===== src/rtl/slot_sched_table_if.sv =====
// Host register-access, issue-handshake and sequencer-control bundle for slot_sched_table.
// The master side is the host/engine; the slave side is the scheduler table.
interface slot_sched_table_if #(
   parameter int INDEX_WIDTH = 3,
   parameter int ADDR_WIDTH  = 32,
   parameter int SIZE_WIDTH  = 26,
   parameter int MSK_WIDTH   = 8,
   parameter int DATA_WIDTH  = 32
);
   logic                   wr_en;
   logic [INDEX_WIDTH-1:0] wr_index;
   logic [2:0]             wr_field;
   logic [DATA_WIDTH-1:0]  wr_data;
   logic                   wr_err;
   logic                   rd_en;
   logic [INDEX_WIDTH-1:0] rd_index;
   logic [2:0]             rd_field;
   logic [DATA_WIDTH-1:0]  rd_data;
   logic                   rd_valid;
   logic                   start;
   logic [INDEX_WIDTH-1:0] start_index;
   logic                   abort;
   logic                   iss_valid;
   logic                   iss_ready;
   logic [ADDR_WIDTH-1:0]  iss_src_addr;
   logic [SIZE_WIDTH-1:0]  iss_src_size;
   logic [ADDR_WIDTH-1:0]  iss_des_addr;
   logic [SIZE_WIDTH-1:0]  iss_des_size;
   logic [MSK_WIDTH-1:0]   iss_ld_mask;
   logic [MSK_WIDTH-1:0]   iss_st_mask;
   logic [INDEX_WIDTH-1:0] iss_index;
   logic                   eng_done;
   logic                   busy;
   logic                   seq_done;

   modport master (
      output wr_en, wr_index, wr_field, wr_data, rd_en, rd_index, rd_field,
             start, start_index, abort, iss_ready, eng_done,
      input  wr_err, rd_data, rd_valid, iss_valid, iss_src_addr, iss_src_size,
             iss_des_addr, iss_des_size, iss_ld_mask, iss_st_mask, iss_index,
             busy, seq_done
   );

   modport slave (
      input  wr_en, wr_index, wr_field, wr_data, rd_en, rd_index, rd_field,
             start, start_index, abort, iss_ready, eng_done,
      output wr_err, rd_data, rd_valid, iss_valid, iss_src_addr, iss_src_size,
             iss_des_addr, iss_des_size, iss_ld_mask, iss_st_mask, iss_index,
             busy, seq_done
   );
endinterface


===== src/rtl/slot_sched_table.sv =====
// Slot descriptor table with host read/write access and a sequencer that walks slots
// from a start index, issues READY slots to an engine and profiles their run time.
module slot_sched_table #(
   parameter int INDEX_WIDTH   = 3,
   parameter int ADDR_WIDTH    = 32,
   parameter int SIZE_WIDTH    = 26,
   parameter int PROFILE_WIDTH = 32,
   parameter int MSK_WIDTH     = 8,
   parameter int DATA_WIDTH    = 32
) (
   input logic               clk,
   input logic               reset,
   slot_sched_table_if.slave bus
);
   localparam int SLOTS = 1 << INDEX_WIDTH;
   localparam logic [INDEX_WIDTH:0] VIS_FULL = (INDEX_WIDTH+1)'(SLOTS);
   localparam logic [1:0] ST_EMPTY   = 2'd0;
   localparam logic [1:0] ST_READY   = 2'd1;
   localparam logic [1:0] ST_RUNNING = 2'd2;
   localparam logic [1:0] ST_DONE    = 2'd3;

   typedef enum logic [2:0] {
      S_IDLE   = 3'd0,
      S_SCAN   = 3'd1,
      S_ISSUE  = 3'd2,
      S_WAIT   = 3'd3,
      S_FINISH = 3'd4
   } state_e;

   state_e                   state_q, state_d;
   logic [INDEX_WIDTH-1:0]   ptr_q, ptr_d, ptr_inc_s;
   logic [INDEX_WIDTH:0]     visited_q, visited_d, vis_inc_s;
   logic [PROFILE_WIDTH-1:0] cnt_q, cnt_d, cnt_inc_s;

   logic [ADDR_WIDTH-1:0]    src_addr_q [SLOTS];
   logic [SIZE_WIDTH-1:0]    src_size_q [SLOTS];
   logic [ADDR_WIDTH-1:0]    des_addr_q [SLOTS];
   logic [SIZE_WIDTH-1:0]    des_size_q [SLOTS];
   logic [1:0]               status_q   [SLOTS];
   logic [MSK_WIDTH-1:0]     ld_mask_q  [SLOTS];
   logic [MSK_WIDTH-1:0]     st_mask_q  [SLOTS];
   logic [PROFILE_WIDTH-1:0] profile_q  [SLOTS];

   logic                     set_running_s, set_ready_s, set_done_s, wr_block_s;
   logic [DATA_WIDTH-1:0]    rd_mux_s;
   logic                     wr_err_q, rd_valid_q, iss_valid_q, busy_q, seq_done_q;
   logic [DATA_WIDTH-1:0]    rd_data_q;
   logic [ADDR_WIDTH-1:0]    iss_src_addr_q, iss_des_addr_q;
   logic [SIZE_WIDTH-1:0]    iss_src_size_q, iss_des_size_q;
   logic [MSK_WIDTH-1:0]     iss_ld_mask_q, iss_st_mask_q;
   logic [INDEX_WIDTH-1:0]   iss_index_q;

   assign ptr_inc_s = ptr_q + INDEX_WIDTH'(1);
   assign vis_inc_s = visited_q + (INDEX_WIDTH+1)'(1);
   assign cnt_inc_s = (cnt_q == {PROFILE_WIDTH{1'b1}}) ? cnt_q : cnt_q + PROFILE_WIDTH'(1);
   // The slot owned by the engine cannot be modified by the host.
   assign wr_block_s = bus.wr_en && (bus.wr_index == ptr_q) &&
                       ((state_q == S_ISSUE) || (state_q == S_WAIT));

   always_comb begin
      state_d       = state_q;
      ptr_d         = ptr_q;
      visited_d     = visited_q;
      cnt_d         = cnt_q;
      set_running_s = 1'b0;
      set_ready_s   = 1'b0;
      set_done_s    = 1'b0;
      case (state_q)
         S_IDLE: begin
            if (bus.start) begin
               state_d   = S_SCAN;
               ptr_d     = bus.start_index;
               visited_d = '0;
            end else begin
               state_d = S_IDLE;
            end
         end
         S_SCAN: begin
            if (bus.abort) begin
               state_d = S_FINISH;
            end else begin
               case (status_q[ptr_q])
                  ST_READY: begin
                     state_d       = S_ISSUE;
                     set_running_s = 1'b1;
                  end
                  ST_EMPTY: state_d = S_FINISH;
                  default: begin
                     ptr_d     = ptr_inc_s;
                     visited_d = vis_inc_s;
                     state_d   = (vis_inc_s == VIS_FULL) ? S_FINISH : S_SCAN;
                  end
               endcase
            end
         end
         S_ISSUE: begin
            if (bus.abort) begin
               state_d     = S_FINISH;
               set_ready_s = 1'b1;
            end else if (bus.iss_ready) begin
               state_d = S_WAIT;
               cnt_d   = '0;
            end else begin
               state_d = S_ISSUE;
            end
         end
         S_WAIT: begin
            if (bus.abort) begin
               state_d     = S_FINISH;
               set_ready_s = 1'b1;
            end else if (bus.eng_done) begin
               set_done_s = 1'b1;
               ptr_d      = ptr_inc_s;
               visited_d  = vis_inc_s;
               state_d    = (vis_inc_s == VIS_FULL) ? S_FINISH : S_SCAN;
            end else begin
               cnt_d = cnt_inc_s;
            end
         end
         S_FINISH: state_d = S_IDLE;
         default:  state_d = S_IDLE;
      endcase
   end

   always_comb begin
      rd_mux_s = '0;
      case (bus.rd_field)
         3'd0:    rd_mux_s = DATA_WIDTH'(src_addr_q[bus.rd_index]);
         3'd1:    rd_mux_s = DATA_WIDTH'(src_size_q[bus.rd_index]);
         3'd2:    rd_mux_s = DATA_WIDTH'(des_addr_q[bus.rd_index]);
         3'd3:    rd_mux_s = DATA_WIDTH'(des_size_q[bus.rd_index]);
         3'd4:    rd_mux_s = DATA_WIDTH'(status_q[bus.rd_index]);
         3'd5:    rd_mux_s = DATA_WIDTH'(ld_mask_q[bus.rd_index]);
         3'd6:    rd_mux_s = DATA_WIDTH'(st_mask_q[bus.rd_index]);
         3'd7:    rd_mux_s = DATA_WIDTH'(profile_q[bus.rd_index]);
         default: rd_mux_s = '0;
      endcase
   end

   // Sequencer registers.
   always_ff @(posedge clk) begin
      if (reset) begin
         state_q   <= S_IDLE;
         ptr_q     <= '0;
         visited_q <= '0;
         cnt_q     <= '0;
      end else begin
         state_q   <= state_d;
         ptr_q     <= ptr_d;
         visited_q <= visited_d;
         cnt_q     <= cnt_d;
      end
   end

   // Slot storage; sequencer status updates override a same-cycle host write.
   always_ff @(posedge clk) begin
      if (reset) begin
         for (int i = 0; i < SLOTS; i++) begin
            src_addr_q[i] <= '0;
            src_size_q[i] <= '0;
            des_addr_q[i] <= '0;
            des_size_q[i] <= '0;
            status_q[i]   <= ST_EMPTY;
            ld_mask_q[i]  <= '0;
            st_mask_q[i]  <= '0;
            profile_q[i]  <= '0;
         end
      end else begin
         if (bus.wr_en && !wr_block_s) begin
            case (bus.wr_field)
               3'd0:    src_addr_q[bus.wr_index] <= bus.wr_data[ADDR_WIDTH-1:0];
               3'd1:    src_size_q[bus.wr_index] <= bus.wr_data[SIZE_WIDTH-1:0];
               3'd2:    des_addr_q[bus.wr_index] <= bus.wr_data[ADDR_WIDTH-1:0];
               3'd3:    des_size_q[bus.wr_index] <= bus.wr_data[SIZE_WIDTH-1:0];
               3'd4:    status_q[bus.wr_index]   <= bus.wr_data[1:0];
               3'd5:    ld_mask_q[bus.wr_index]  <= bus.wr_data[MSK_WIDTH-1:0];
               3'd6:    st_mask_q[bus.wr_index]  <= bus.wr_data[MSK_WIDTH-1:0];
               default: ;
            endcase
         end
         if (set_running_s) status_q[ptr_q] <= ST_RUNNING;
         if (set_ready_s)   status_q[ptr_q] <= ST_READY;
         if (set_done_s) begin
            status_q[ptr_q]  <= ST_DONE;
            profile_q[ptr_q] <= cnt_inc_s;
         end
      end
   end

   // Registered host and engine-facing outputs.
   always_ff @(posedge clk) begin
      if (reset) begin
         wr_err_q       <= 1'b0;
         rd_valid_q     <= 1'b0;
         rd_data_q      <= '0;
         iss_valid_q    <= 1'b0;
         busy_q         <= 1'b0;
         seq_done_q     <= 1'b0;
         iss_src_addr_q <= '0;
         iss_src_size_q <= '0;
         iss_des_addr_q <= '0;
         iss_des_size_q <= '0;
         iss_ld_mask_q  <= '0;
         iss_st_mask_q  <= '0;
         iss_index_q    <= '0;
      end else begin
         wr_err_q    <= wr_block_s;
         rd_valid_q  <= bus.rd_en;
         if (bus.rd_en) rd_data_q <= rd_mux_s;
         iss_valid_q <= (state_d == S_ISSUE);
         busy_q      <= (state_d != S_IDLE);
         seq_done_q  <= (state_q == S_FINISH);
         if (set_running_s) begin
            iss_src_addr_q <= src_addr_q[ptr_q];
            iss_src_size_q <= src_size_q[ptr_q];
            iss_des_addr_q <= des_addr_q[ptr_q];
            iss_des_size_q <= des_size_q[ptr_q];
            iss_ld_mask_q  <= ld_mask_q[ptr_q];
            iss_st_mask_q  <= st_mask_q[ptr_q];
            iss_index_q    <= ptr_q;
         end
      end
   end

   assign bus.wr_err       = wr_err_q;
   assign bus.rd_valid     = rd_valid_q;
   assign bus.rd_data      = rd_data_q;
   assign bus.iss_valid    = iss_valid_q;
   assign bus.busy         = busy_q;
   assign bus.seq_done     = seq_done_q;
   assign bus.iss_src_addr = iss_src_addr_q;
   assign bus.iss_src_size = iss_src_size_q;
   assign bus.iss_des_addr = iss_des_addr_q;
   assign bus.iss_des_size = iss_des_size_q;
   assign bus.iss_ld_mask  = iss_ld_mask_q;
   assign bus.iss_st_mask  = iss_st_mask_q;
   assign bus.iss_index    = iss_index_q;
endmodule


===== src/flat_wrapper.sv =====
// flat-port wrapper written by rule: the top's interface ports become plain ports
module slot_sched_table_flat 
#(
   parameter int INDEX_WIDTH   = 3,
   parameter int ADDR_WIDTH    = 32,
   parameter int SIZE_WIDTH    = 26,
   parameter int PROFILE_WIDTH = 32,
   parameter int MSK_WIDTH     = 8,
   parameter int DATA_WIDTH    = 32
)
  (clk, reset, bus_wr_en, bus_wr_index, bus_wr_field, bus_wr_data, bus_rd_en, bus_rd_index, bus_rd_field, bus_start, bus_start_index, bus_abort, bus_iss_ready, bus_eng_done, bus_wr_err, bus_rd_data, bus_rd_valid, bus_iss_valid, bus_iss_src_addr, bus_iss_src_size, bus_iss_des_addr, bus_iss_des_size, bus_iss_ld_mask, bus_iss_st_mask, bus_iss_index, bus_busy, bus_seq_done);
  slot_sched_table_if #(.INDEX_WIDTH(INDEX_WIDTH), .ADDR_WIDTH(ADDR_WIDTH), .SIZE_WIDTH(SIZE_WIDTH), .MSK_WIDTH(MSK_WIDTH), .DATA_WIDTH(DATA_WIDTH)) bus_i ();
  input logic clk;
  input logic reset;
  input wire logic [$bits(bus_i.wr_en)-1:0] bus_wr_en;
  input wire logic [$bits(bus_i.wr_index)-1:0] bus_wr_index;
  input wire logic [$bits(bus_i.wr_field)-1:0] bus_wr_field;
  input wire logic [$bits(bus_i.wr_data)-1:0] bus_wr_data;
  input wire logic [$bits(bus_i.rd_en)-1:0] bus_rd_en;
  input wire logic [$bits(bus_i.rd_index)-1:0] bus_rd_index;
  input wire logic [$bits(bus_i.rd_field)-1:0] bus_rd_field;
  input wire logic [$bits(bus_i.start)-1:0] bus_start;
  input wire logic [$bits(bus_i.start_index)-1:0] bus_start_index;
  input wire logic [$bits(bus_i.abort)-1:0] bus_abort;
  input wire logic [$bits(bus_i.iss_ready)-1:0] bus_iss_ready;
  input wire logic [$bits(bus_i.eng_done)-1:0] bus_eng_done;
  output wire logic [$bits(bus_i.wr_err)-1:0] bus_wr_err;
  output wire logic [$bits(bus_i.rd_data)-1:0] bus_rd_data;
  output wire logic [$bits(bus_i.rd_valid)-1:0] bus_rd_valid;
  output wire logic [$bits(bus_i.iss_valid)-1:0] bus_iss_valid;
  output wire logic [$bits(bus_i.iss_src_addr)-1:0] bus_iss_src_addr;
  output wire logic [$bits(bus_i.iss_src_size)-1:0] bus_iss_src_size;
  output wire logic [$bits(bus_i.iss_des_addr)-1:0] bus_iss_des_addr;
  output wire logic [$bits(bus_i.iss_des_size)-1:0] bus_iss_des_size;
  output wire logic [$bits(bus_i.iss_ld_mask)-1:0] bus_iss_ld_mask;
  output wire logic [$bits(bus_i.iss_st_mask)-1:0] bus_iss_st_mask;
  output wire logic [$bits(bus_i.iss_index)-1:0] bus_iss_index;
  output wire logic [$bits(bus_i.busy)-1:0] bus_busy;
  output wire logic [$bits(bus_i.seq_done)-1:0] bus_seq_done;
  assign bus_i.wr_en = bus_wr_en;
  assign bus_i.wr_index = bus_wr_index;
  assign bus_i.wr_field = bus_wr_field;
  assign bus_i.wr_data = bus_wr_data;
  assign bus_i.rd_en = bus_rd_en;
  assign bus_i.rd_index = bus_rd_index;
  assign bus_i.rd_field = bus_rd_field;
  assign bus_i.start = bus_start;
  assign bus_i.start_index = bus_start_index;
  assign bus_i.abort = bus_abort;
  assign bus_i.iss_ready = bus_iss_ready;
  assign bus_i.eng_done = bus_eng_done;
  assign bus_wr_err = bus_i.wr_err;
  assign bus_rd_data = bus_i.rd_data;
  assign bus_rd_valid = bus_i.rd_valid;
  assign bus_iss_valid = bus_i.iss_valid;
  assign bus_iss_src_addr = bus_i.iss_src_addr;
  assign bus_iss_src_size = bus_i.iss_src_size;
  assign bus_iss_des_addr = bus_i.iss_des_addr;
  assign bus_iss_des_size = bus_i.iss_des_size;
  assign bus_iss_ld_mask = bus_i.iss_ld_mask;
  assign bus_iss_st_mask = bus_i.iss_st_mask;
  assign bus_iss_index = bus_i.iss_index;
  assign bus_busy = bus_i.busy;
  assign bus_seq_done = bus_i.seq_done;
  slot_sched_table #(.INDEX_WIDTH(INDEX_WIDTH), .ADDR_WIDTH(ADDR_WIDTH), .SIZE_WIDTH(SIZE_WIDTH), .PROFILE_WIDTH(PROFILE_WIDTH), .MSK_WIDTH(MSK_WIDTH), .DATA_WIDTH(DATA_WIDTH)) u_core (.clk(clk), .reset(reset), .bus(bus_i));
endmodule

===== config.mk =====
export PLATFORM = ihp-sg13g2
export DESIGN_NAME = slot_sched_table_flat
export DESIGN_NICKNAME = d
export VERILOG_FILES = /design/src/rtl/slot_sched_table_if.sv /design/src/rtl/slot_sched_table.sv /design/src/flat_wrapper.sv
export SDC_FILE = /design/constraint.sdc
export NUM_CORES = 2
export LEC_CHECK = 0
export BUFFER_PORTS_ARGS = -buffer_cell sg13g2_buf_2
export CELL_PAD_IN_SITES_DETAIL_PLACEMENT = 1
export CELL_PAD_IN_SITES_GLOBAL_PLACEMENT = 1
export CORE_UTILIZATION = 45
export CTS_CLUSTER_DIAMETER = 50
export DETAILED_ROUTE_END_ITERATION = 6
export GPL_ROUTABILITY_DRIVEN = 0
export PLACE_DENSITY = 0.73
export REMOVE_ABC_BUFFERS = 1
export SLEW_MARGIN = 30
export SYNTH_ARGS = -nofsm -noshare
export SYNTH_HDL_FRONTEND = slang
export SYNTH_SLANG_ARGS = --single-unit

===== constraint.sdc =====
create_clock -name clk -period 1.7 [get_ports clk]
set_clock_uncertainty 0.2 [all_clocks]
set_input_delay 0.085 -clock clk [delete_from_list [all_inputs] [get_ports clk]]
set_output_delay 0.085 -clock clk [all_outputs]
set_load 0.005 [all_outputs]

== Word-level counts from Yosys, hierarchy flattened ==
Memories as Yosys holds them, arrays and structs flattened. A register that Yosys moved wholly into a read port is not among the register bits.
Cells that the tools add are included.

* Register bits: 82
* RAM bits: 1,328
* Input port bits: 55
* Output and inout port bits: 172
* Logic and storage cells: 185
* Memories: 8

* Add/subtract/negate cells: 3
* Equal/unequal tests: 30
* Muxes and demuxes: 106
* Bitwise gates (word level): 2
* Reductions and logical operators: 25

{| class="wikitable"
|+ Memories
! memory !! words !! width !! rd ports !! clocked after memory_dff !! write ports !! RTL line !! RTL
|-
| u_core.des_addr_q || 8 || 32 || 2 || 1 || 8 || slot_sched_table.sv:37 || <nowiki>logic [ADDR_WIDTH-1:0] des_addr_q [SLOTS];</nowiki>
|-
| u_core.profile_q || 8 || 32 || 1 || 0 || 8 || slot_sched_table.sv:42 || <nowiki>logic [PROFILE_WIDTH-1:0] profile_q [SLOTS];</nowiki>
|-
| u_core.src_addr_q || 8 || 32 || 2 || 1 || 8 || slot_sched_table.sv:35 || <nowiki>logic [ADDR_WIDTH-1:0] src_addr_q [SLOTS];</nowiki>
|-
| u_core.des_size_q || 8 || 26 || 2 || 1 || 8 || slot_sched_table.sv:38 || <nowiki>logic [SIZE_WIDTH-1:0] des_size_q [SLOTS];</nowiki>
|-
| u_core.src_size_q || 8 || 26 || 2 || 1 || 8 || slot_sched_table.sv:36 || <nowiki>logic [SIZE_WIDTH-1:0] src_size_q [SLOTS];</nowiki>
|-
| u_core.ld_mask_q || 8 || 8 || 2 || 1 || 8 || slot_sched_table.sv:40 || <nowiki>logic [MSK_WIDTH-1:0] ld_mask_q [SLOTS];</nowiki>
|-
| +2 memories || n/a || n/a || n/a || n/a || n/a || n/a ||
|}

{| class="wikitable"
|+ Operators with widths
! cell !! number
|-
| two-way mux 32 bit || 8
|-
| case mux 32 bit (8 select lines) || 1
|-
| OR reduction 32 bit || 3
|-
| case mux 32 bit (2 select lines) || 1
|-
| two-way mux 3 bit || 21
|-
| two-way mux 1 bit || 58
|-
| two-way mux 26 bit || 2
|-
| OR reduction 26 bit || 2
|-
| adder 32 x 1 -> 32 bit (second input constant) || 1
|-
| == test 32 bit (second input constant) || 1
|-
| == test 3 bit (second input constant) || 8
|-
| == test 3 x 2 -> 1 bit (second input constant) || 7
|-
| two-way mux 4 bit || 5
|-
| two-way mux 8 bit || 2
|-
| != test 2 bit (second input constant) || 8
|-
| OR reduction 8 bit || 2
|-
| case mux 3 bit (4 select lines) || 1
|-
| case mux 4 bit (3 select lines) || 1
|-
| == test 3 x 1 -> 1 bit (second input constant) || 3
|-
| zero test 3 bit || 3
|-
| case mux 3 bit (3 select lines) || 1
|-
| two-way mux 2 bit || 4
|-
| OR reduction 2 bit || 4
|-
| case mux 3 bit (2 select lines) || 1
|-
| other kinds (14) || 18
|}

== Depth between registers and ports, before layout ==
* Word-level depth: 11
* Depth in mapped cells: 12
* Gate-level depth less buffers: 6

== Least setup slack after synthesis ==
No wires, ideal clock.

* Path type: register to register
* From: reg u_core.cnt_q[2]
* To: mem u_core.profile_q[2][29]
* Data arrival time: 1.320 ns
* Setup slack: 0.056 ns
* Stages on the path, launching flop included: 12
* Path buffers: 5
* Period minus slack after synthesis: 1.644 ns
* Cells stage by stage: dfrbpq_1 -> buf_8 -> nand4_1 -> buf_4 -> nor4_2 -> buf_8 -> and3_1 -> buf_8 -> nand4_1 -> o21ai_1 -> buf_8 -> o21ai_1

{| class="wikitable"
|+ RTL lines
! what !! RTL line !! RTL
|-
| start: declaration || slot_sched_table.sv:33 || <nowiki>logic [PROFILE_WIDTH-1:0] cnt_q, cnt_d, cnt_inc_s;</nowiki>
|-
| start signal: assignment || slot_sched_table.sv:151 || <nowiki>cnt_q <= cnt_d;</nowiki>
|-
| end: declaration || slot_sched_table.sv:42 ||
|}

==> impl_results.md <==
* CP max-delay cell: dlygate4sd3_1
* Tap cells at 0
* Std-Cell Rows at ~160
* F_max at approximately 0.49 GHz
* Max VDD drop at between 15,000 and 20,000 µV
* Largest net degree at the start of global routing at 17
* Synth Register Bits at between 1,500 and 2,000
* Hold Vio Cnt, Final at 0
* Routed Antenna Nets at 0
* Worst slew margin at around 80%
* RSZ-0062 raised after global routing: yes
* First-pass GRT wire length at about 700,000 µm
* DR vias at roughly 75,000
* Post-DP Area at between 150,000 and 200,000 µm²
* DPL Wire Length at between 300,000 and 400,000 µm
* Utilization after layout at 61.1%
* Setup violators final at around 1,500
* Initial Util at between 40% and 50%
* Grt ovf at 0
* Layout Nets at ~11,000
* Pins over their fanout limit at 1
* Chip width at approximately 620 µm
* CTS tree: done
* Max-cap violations at 0
* Register area share after synthesis at 48.7%
* H-tree depth at 6
* 1st-pass router iterations at 5
* Number of I/O pins at 227
* Worst skew pair latency at between 0.4 and 0.5 ns
* Slew Limit Fails at 0
* Count of cell types in the netlist at 39
* Violated checks: fanout limit, setup timing
* Sink Count at about 1,500
* CP Launch Point: bus_wr_index[2]
* Buffers plus inverters on the worst setup path at 6
* P&R area growth vs syn at 35.2%
* Measured slew at the worst slew-check pin at between 0.5 and 0.6 ns
* Clock transition at path regs at around 0.02 ns
* Crit-path leading delay family: buffers and inverters
* Filler cells at between 20,000 and 25,000
* Fin area at around 210,000 µm²
* Final WL at about 500,000 µm
* Remaining DRCs at 0
* Die Footprint at just under 400,000 µm²
* Synth Instances at around 8,000
* CP endpoint kind: register
* HP Class: register to register
* Placement Setup Slack at -0.539 ns
* Worst EP required at roughly 1.9 ns
* Leak pwr at 9080 nW
* GRT Total Usage at between 10% and 20%
* Status: complete, but fails checks
* Non-filler cells in the finished layout at 11,200
* R2r startpoint: u_core.ptr_q[0]
* DR vias/cell at around 6.7
* Worst Setup Slack, final at -0.356 ns
* Pwr Density at 522 nW/µm²
* DR WL/cell at roughly 44 µm
* Count of input and output buffers at between 200 and 250
* Share of layout cells above drive strength 1 at between 10% and 20%
* WP data arrival at ~2.2 ns
* Critical-path cell list: dlygate4sd3_1, buf_2, buf_1, buf_1, nand2_1, nor2_1, nand2_1, buf_8, buf_2, mux2_1
* Crit Path Class: primary input to register
* Initial drt markers at about 6,000
* Clk buf depth at 4
* HP Start: u_core.profile_q[7][24]
* Tmin final at roughly 2 ns
* Initial antenna violation count at 4
* Period utilisation layout at 121%
* Synthesized area per cell at around 20 µm²
* Worst Path Max Fanout at 7
* Clock root cell: buf_16
* Vias in the first global route at about 75,000
* Core area at 344,000 µm²
* Crit-path max cell delay at about 0.34 ns
* Crit start category: primary input
* Die height at 623 µm
* TNS Setup at -215.08 ns
* Total CTS buffers at 354
* Synth warn at 1
* Inst Count DP at roughly 10,000
* Area of the mapped netlist at 155,000 µm²
synth_stat cells (all sizes together):
master  instances  share of area (%)
a21oi         133               0.78
nand3b          4              0.033
nand3         278                1.6
or3             2              0.016
a221oi        111                1.0
a22oi         367                2.6
o21ai         593                3.5
inv            32               0.12
and4           34               0.32
tiehi           1             0.0047
nor2          287                1.4
nand4          31               0.22
nand2         613                2.9
and3            7              0.057
a21o           15               0.12
and2           68               0.40
xnor2           1             0.0093
mux4          357                8.8
or4             5              0.048
buf           971                6.7
xor2            7              0.065
or2            18               0.11
mux2         1216                 14
dfrbpq       1545                 49
nand2b         24               0.14
nor2b         868                5.1
nor4           17               0.15
nor3          185                1.1
power breakdown:
group	switching [W]	internal, W
registers	0.000106	0.0495
clock network	0.0158	0.0381
logic	0.00349	0.00270
total	0.0194	0.0903
flip-flops by register name (all words and copies together), names as in the netlist, 3 cells and up, named ones only:
register                 count
u_core.state_q               3
u_core.bus.iss_des_size     26
u_core.st_mask_q            64
u_core.cnt_q                32
u_core.ptr_q                 3
u_core.status_q             16
u_core.ld_mask_q            64
u_core.src_addr_q          256
u_core.bus.iss_des_addr     32
u_core.des_addr_q          256
u_core.bus.iss_ld_mask       8
u_core.bus.iss_index         3
u_core.profile_q           256
u_core.bus.rd_data          32
u_core.des_size_q          208
u_core.bus.iss_st_mask       8
u_core.bus.iss_src_size     26
u_core.src_size_q          208
u_core.bus.iss_src_addr     32
u_core.visited_q             4
layout make-up:
cell class / count / area (µm²) / share of cell area (%)
Inverter: 32 / 183 / 0.0872
Clock buffer: 459 / 20100 / 9.56
Multi-Input combinational cell: 5241 / 69800 / 33.2
Antenna cell: 4 / 21.8 / 0.0104
Tie cell: 1545 / 11200 / 5.34
Timing Repair Buffer: 2239 / 32200 / 15.3
Sequential cell: 1545 / 75700 / 36.0
Clock inverter: 128 / 951 / 0.452
metrics by stage:
step,hold WS (ns),total power (W)
after detailed placement,0.0808,0.0555
after floorplan,-0.0623,0.0524
after global routing,0.000983,0.111
final,0.0853,0.110
after global placement,0.0745,0.0555
after CTS,0.000629,0.109
placed cells by master (no fill, tap or decap), types with 8 or more instances in the layout:
cell type and instances:
o21ai_1 593, inv_4 31, nand2_2 42, dlygate4sd3_1 91, nand2_1 571, nor4_2 11, a21o_1 14, a21oi_2 9
buf_4 202, and2_2 15, inv_2 52, a221oi_1 111, mux4_1 357, nor3_1 158, buf_1 859, nor2b_2 8
nor2_1 240, nand2b_1 20, a22oi_1 367, nor3_2 27, nor2_2 47, nand3_1 278, inv_1 77, and4_1 32
nor2b_1 860, mux2_1 1214, buf_16 574, or2_1 18, buf_8 464, tiehi 1545, and2_1 53, buf_2 508
a21oi_1 124, nand4_1 31, dfrbpq_1 1538
routing by layer:
metal | GRT usage, % | wire (µm) | up-vias
Metal3 | 24.2 | 210000 | 3441
Metal2 | 38.0 | 252000 | 37100
Metal5 | 0.0818 | 1770 | -
Metal4 | 1.56 | 32700 | 128
Metal1 | - | - | 34500
final timing paths:
kind | to | slack [ns] | depth (start not counted)
setup / recovery | u_core.des_size_q[5][6] | -0.36 | 10
hold / removal | u_core.profile_q[7][24] | 0.09 | 2
setup reg to reg | u_core.des_addr_q[7][5] | -0.32 | 12
hold reg to reg | u_core.profile_q[7][24] | 0.09 | 2
cell families after synthesis:
family / count (synthesis) / synth area share (%)
other cells: 1 / 0.00467
buf+inv: 1003 / 6.79
flops: 1545 / 48.7
simple gates: 2441 / 13.5
mux: 1573 / 23.0
xor+xnor: 8 / 0.0747
compound gates: 1219 / 7.96
worst min-delay path, delay by kind of cell (launching register included):
kind / cells / cell delay, ns
AND/OR/NAND/NOR: 1 / 0.04
AO/OA/AOI/OAI: 1 / 0.04
flip-flops: 1 / 0.17
timing repair:
| action | 4_1_cts | 5_1_grt |
|---|---|---|
| resized for setup | 325 | 209 |
| pin swaps | 141 | 75 |
| setup buffers | 75 | 96 |
| hold buffers | 87 | 5 |
| hold endpoints to repair | 1098 | 18 |
| setup endpoints to repair | 1430 | 1515 |
Note: power is estimated with default switching activity, not from simulation.
